`config.mk`:
```
export PLATFORM = ihp-sg13g2
export DESIGN_NAME = regfile32x32
export DESIGN_NICKNAME = d
export VERILOG_FILES = /design/src/rtl/regfile32x32_pkg.sv /design/src/rtl/decoder5to32.sv /design/src/rtl/regfile32x32.sv
export SDC_FILE = /design/constraint.sdc
export NUM_CORES = 2
export LEC_CHECK = 0
export BUFFER_PORTS_ARGS = -buffer_cell sg13g2_buf_2
export CELL_PAD_IN_SITES_DETAIL_PLACEMENT = 1
export CELL_PAD_IN_SITES_GLOBAL_PLACEMENT = 1
export CORE_MARGIN = 18
export CORE_UTILIZATION = 55
export CTS_CLUSTER_DIAMETER = 30
export DETAILED_ROUTE_END_ITERATION = 7
export PLACE_DENSITY_LB_ADDON = 0.1
export SLEW_MARGIN = 20
export SYNTH_ARGS = -nofsm -noshare
export SYNTH_HDL_FRONTEND = slang
export SYNTH_SLANG_ARGS = --single-unit
```
`constraint.sdc`:
```
create_clock -name clk -period 1.56 [get_ports clk]
set_input_delay 0.312 -clock clk [delete_from_list [all_inputs] [get_ports clk]]
set_output_delay 0.312 -clock clk [all_outputs]
set_load 0.02 [all_outputs]
```
`src/rtl/regfile32x32_pkg.sv`:
```
// Shared definitions for the 32x32 register file: data and index widths,
// the hardwired-zero register index and the matching typedefs.
package regfile32x32_pkg;

  localparam int REGFILE_DATA_W = 32;
  localparam int REGFILE_IDX_W  = 5;

  localparam logic [REGFILE_IDX_W-1:0] REG_ZERO = 5'd0;

  typedef logic [REGFILE_IDX_W-1:0]  reg_idx_t;
  typedef logic [REGFILE_DATA_W-1:0] data_t;

endpackage

```
`src/rtl/decoder5to32.sv`:
```
// Write-address decoder: turns a 5-bit register index into 32 one-hot lines.
module decoder5to32
  import regfile32x32_pkg::*;
(
  input  reg_idx_t    S,
  output logic [31:0] m
);

  // Exactly one output line is raised, the one selected by S.
  always_comb begin
    m    = '0;
    m[S] = 1'b1;
  end

endmodule

```
`src/rtl/regfile32x32.sv`:
```
// 32-entry x DATA_W register file, two asynchronous read ports, one write port.
// r0 is hardwired to zero. Optional macro REGFILE_BYPASS_EN makes the read ports
// forward the write data in the same cycle (write-first); without it reads
// return the stored value until the write edge (read-before-write).
module regfile32x32
  import regfile32x32_pkg::*;
#(
  parameter int DATA_W = REGFILE_DATA_W,
  parameter int NREGS  = 32
) (
  input  logic              clk,
  input  logic              rst_n,
  input  logic              we,
  input  reg_idx_t          waddr,
  input  logic [DATA_W-1:0] wdata,
  input  reg_idx_t          raddr1,
  input  reg_idx_t          raddr2,
  output logic [DATA_W-1:0] rdata1,
  output logic [DATA_W-1:0] rdata2
);

  logic [NREGS-1:0]  dec_lines;
  logic [NREGS-1:0]  en;
  logic [DATA_W-1:0] regs [NREGS];

  decoder5to32 u_wdec (
    .S (waddr),
    .m (dec_lines)
  );

  // Gate each one-hot line with we; r0 can never be enabled.
  always_comb begin
    en    = dec_lines & {NREGS{we}};
    en[0] = 1'b0;
  end

  // Storage: async clear has priority, otherwise the single enabled register loads wdata.
  always_ff @(posedge clk or negedge rst_n) begin
    if (!rst_n) begin
      for (int k = 0; k < NREGS; k++) begin
        regs[k] <= '0;
      end
    end else begin
      for (int k = 1; k < NREGS; k++) begin
        if (en[k]) begin
          regs[k] <= wdata;
        end
      end
    end
  end

  // Read port 1: index 0 always reads zero; optional same-cycle forwarding of wdata.
  always_comb begin
    rdata1 = '0;
    if (raddr1 != REG_ZERO) begin
      rdata1 = regs[raddr1];
    end
`ifdef REGFILE_BYPASS_EN
    if (rst_n && we && (waddr != REG_ZERO) && (raddr1 == waddr)) begin
      rdata1 = wdata;
    end
`endif
  end

  // Read port 2: same behaviour as port 1, fully independent of it.
  always_comb begin
    rdata2 = '0;
    if (raddr2 != REG_ZERO) begin
      rdata2 = regs[raddr2];
    end
`ifdef REGFILE_BYPASS_EN
    if (rst_n && we && (waddr != REG_ZERO) && (raddr2 == waddr)) begin
      rdata2 = wdata;
    end
`endif
  end

endmodule

```
==> insert_results.sql <==
INSERT INTO impl_metrics (metric_group, metric, value, unit) VALUES
('run_status', 'run_status', 'finished with violations', ''),
('run_status', 'violations', 'fanout limit, setup timing', ''),
('sta', 'fmaxAchievable', '477.8', 'MHz'),
('clock_tree', 'cts.sinks', '992', ''),
('layout', 'final_layout_size_suffix_gt1_share', '34.32', '%'),
('layout', 'fillerInstances', '8116', ''),
('layout', 'post_route_non_filler_standard_cell_count', '5234', ''),
('critical_path', 'timing.critical_path.from_type', 'flop', ''),
('hold_path', 'hold_path.class', 'in2reg', ''),
('global_route', 'grt_start_max_net_pins', '17', ''),
('placement', 'numPlacedInstances', '4452', ''),
('critical_path', 'critPathKind', 'reg2out', ''),
('layout', 'largest_reg_flops', '992', ''),
('clock_tree', 'tritoncts', 'built', ''),
('drt', 'route.vias.total', '46730', ''),
('die', 'nWellTaps', '0', ''),
('sta', 'setup-tns-final', '-20.15', 'ns'),
('pwr', 'worst_ir_drop_vdd', '38.95', 'mV'),
('die', 'die_area', '0.2156', 'sq mm'),
('clock_tree', 'cts-htree-levels', '6', ''),
('drt', 'route.detailed.vias_per_inst', '8.928', ''),
('layout', 'nets', '5056', ''),
('layout', 'layout.cells.most_common', 'mux2_1', ''),
('die', 'core_rows', '113', ''),
('critical_path', 'timing.critical_path.slowest_stage_cell', 'a22oi_1', ''),
('drt', 'number_of_design_rule_violations_left_after_detail_routing', '0', ''),
('synth', 'netlist_area', '0.1009', 'sq mm'),
('clock_tree', 'clock-root-buffer', 'buf_16', ''),
('synth', 'gate_count_after_technology_mapping', '3727', ''),
('synth', 'ys_types', '32', ''),
('layout', 'area_growth', '35.89', '%'),
('sta', 'count_of_final_setup_violators', '64', ''),
('critical_path', 'worstPathArrival', '1.78', 'ns'),
('sta', 'timing_worst_slew_pin_value', '0.3637', 'ns'),
('layout', 'largestRegisters', 'regs (992)', ''),
('die', 'starting_density_of_the_core', '55.23', '%'),
('pwr', 'power.static_leakage', '3.995', 'uW'),
('drt', 'totalWireLength', '364800', 'um'),
('global_route', 'grt_util_all_layers', '19.59', '%'),
('layout', 'layout.core_utilization', '75.05', '%'),
('pwr', 'powerDensity', '836.1', 'mW/mm^2'),
('pwr', 'power', '114600', 'uW'),
('clock_tree', 'cts.hold.buffers_added', '0', ''),
('sta', 'grt_setup_unrepaired', 'true', ''),
('layout', 'max_flop_register', 'regs', ''),
('drt', 'initialDrtViolationCount', '5249', ''),
('synth', 'ys_ff_latch', '992', ''),
('sta', 'slew_violations', '0', ''),
('global_route', 'grt_pass1_wl', '462300', 'um'),
('critical_path', 'crit_fanout', '2', ''),
('layout', 'mostFrequentLayoutCells', 'mux2_1, dfrbpq_1, buf_16, buf_1, mux4_1', ''),
('run', 'max_cap_viol_count', '0', ''),
('sta', 'skew', '0', 'ns'),
('synth', 'synth_nets', '3777', ''),
('clock_tree', 'clkSlewWorstSetupHoldPaths', '0.02', 'ns'),
('placement', 'detailedPlacementHpwl', '201700', 'um'),
('clock_tree', 'worstSkewPairLatency', '0.44', 'ns'),
('critical_path', 'timing.critical_path.slowest_cell_delay', '0.31', 'ns'),
('clock_tree', 'clk_path_buf_depth', '4', ''),
('synth', 'post_synth.cell_area_avg', '27.07', 'sq um'),
('drt', 'number_of_detailed_routing_iterations_run_before_antenna_repair', '7', ''),
('synth', 'ys_seq_area_share', '48.17', '%'),
('clock_tree', 'tritoncts.num_buffers', '362', ''),
('die', 'pin_count', '114', ''),
('placement', 'count_of_input_and_output_buffers', '113', ''),
('sta', 'fin_ws', '-0.5330', 'ns'),
('drt', 'antenna_left', '0', ''),
('global_route', 'grt_pass1_vias', '44510', ''),
('global_route', 'antenna_found_initial', '7', ''),
('sta', 'drv_fanout', '1', ''),
('global_route', 'grt-ovfl-total', '0', '');
-- cell type report --
cell class                      instances  share of cell area (%)
Inverter                                3                 0.02514
Sequential cell                       992                   35.70
Antenna cell                            1                0.003970
Timing Repair Buffer                 1392                   16.45
Clock buffer                          463                   14.40
Multi-Input combinational cell       2255                   32.77
Clock inverter                        128                  0.6511
-- report_power, final --
| part | internal (uW) | switching [uW] |
|---|---|---|
| combinational | 7830 | 6100 |
| sequential | 41100 | 3530 |
| clock | 40700 | 15300 |
-- through the flow --
step	cell area (sq um)	hold slack (ns)
final	137100	0.1087
after global routing	137100	0.003001
after CTS	134800	0.02399
after detailed placement	108600	0.3224
after global placement	108600	0.3172
after floorplan	100900	0.3063
-- critical path, delay by kind of cell, from the launching register on --
family | cells | cell delay, ns
AND/OR/NAND/NOR | 1 | 0.10
buffers and inverters | 2 | 0.28
AO/OA/AOI/OAI | 3 | 0.62
flip-flops | 1 | 0.19
multiplexers | 1 | 0.14
-- what timing repair did --
action,in CTS,in global routing
setup endpoints to repair,64,64
pin swaps,192,184
gates resized for setup,571,258
setup buffers,118,99
-- synth_stat cells --
cell type,number,area share (%)
nand3b_1,3,0.038
o21ai_1,63,0.57
buf_16,22,0.99
and4_1,1,0.014
a221oi_1,74,1.1
inv_4,1,0.011
nor2_2,23,0.25
nand2_1,92,0.66
and2_1,19,0.17
inv_1,1,0.0054
a22oi_1,124,1.3
inv_8,1,0.018
or4_1,1,0.014
a21oi_1,37,0.33
buf_2,41,0.37
mux4_1,434,16
nand2b_1,39,0.35
nor4_2,2,0.043
nand2_2,4,0.043
mux2_1,1166,21
nor2_1,56,0.40
dfrbpq_1,992,48
buf_8,190,4.4
nor2b_2,4,0.050
nand2b_2,3,0.043
nor2b_1,38,0.34
buf_4,89,1.3
nand3_1,9,0.081
a21o_1,5,0.063
nor3_1,48,0.43
or2_1,10,0.090
buf_1,135,0.97
-- metal layers --
layer | vias to the layer above | GRT usage (%) | routed length (um)
Metal5 | - | 0.01408 | 1608
Metal4 | 115 | 3.336 | 41800
Metal3 | 3668 | 28.58 | 145200
Metal2 | 24580 | 48.68 | 176200
Metal1 | 18360 | - | -
-- worst paths after layout --
kind,slack [ns],endpoint,from,cells past startpoint
max,-0.53,rdata2[14],regs[942],7
min,0.11,regs[136],wdata[8],2
max reg2reg,0.94,regs[660],regs[660],2
min reg2reg,0.33,regs[691],regs[691],1
max in group asynchronous,0.66,regs[176],rst_n,4
min in group asynchronous,0.15,regs[55],rst_n,1
-- cell families after synthesis --
kind of cell / count (synthesis) / synth area share, %
compound gates: 303 / 3.360
buf+inv: 480 / 8.086
flops: 992 / 48.17
simple gates: 352 / 3.025
mux: 1600 / 37.36
No activity file was read; power rests on OpenSTA's default activity.
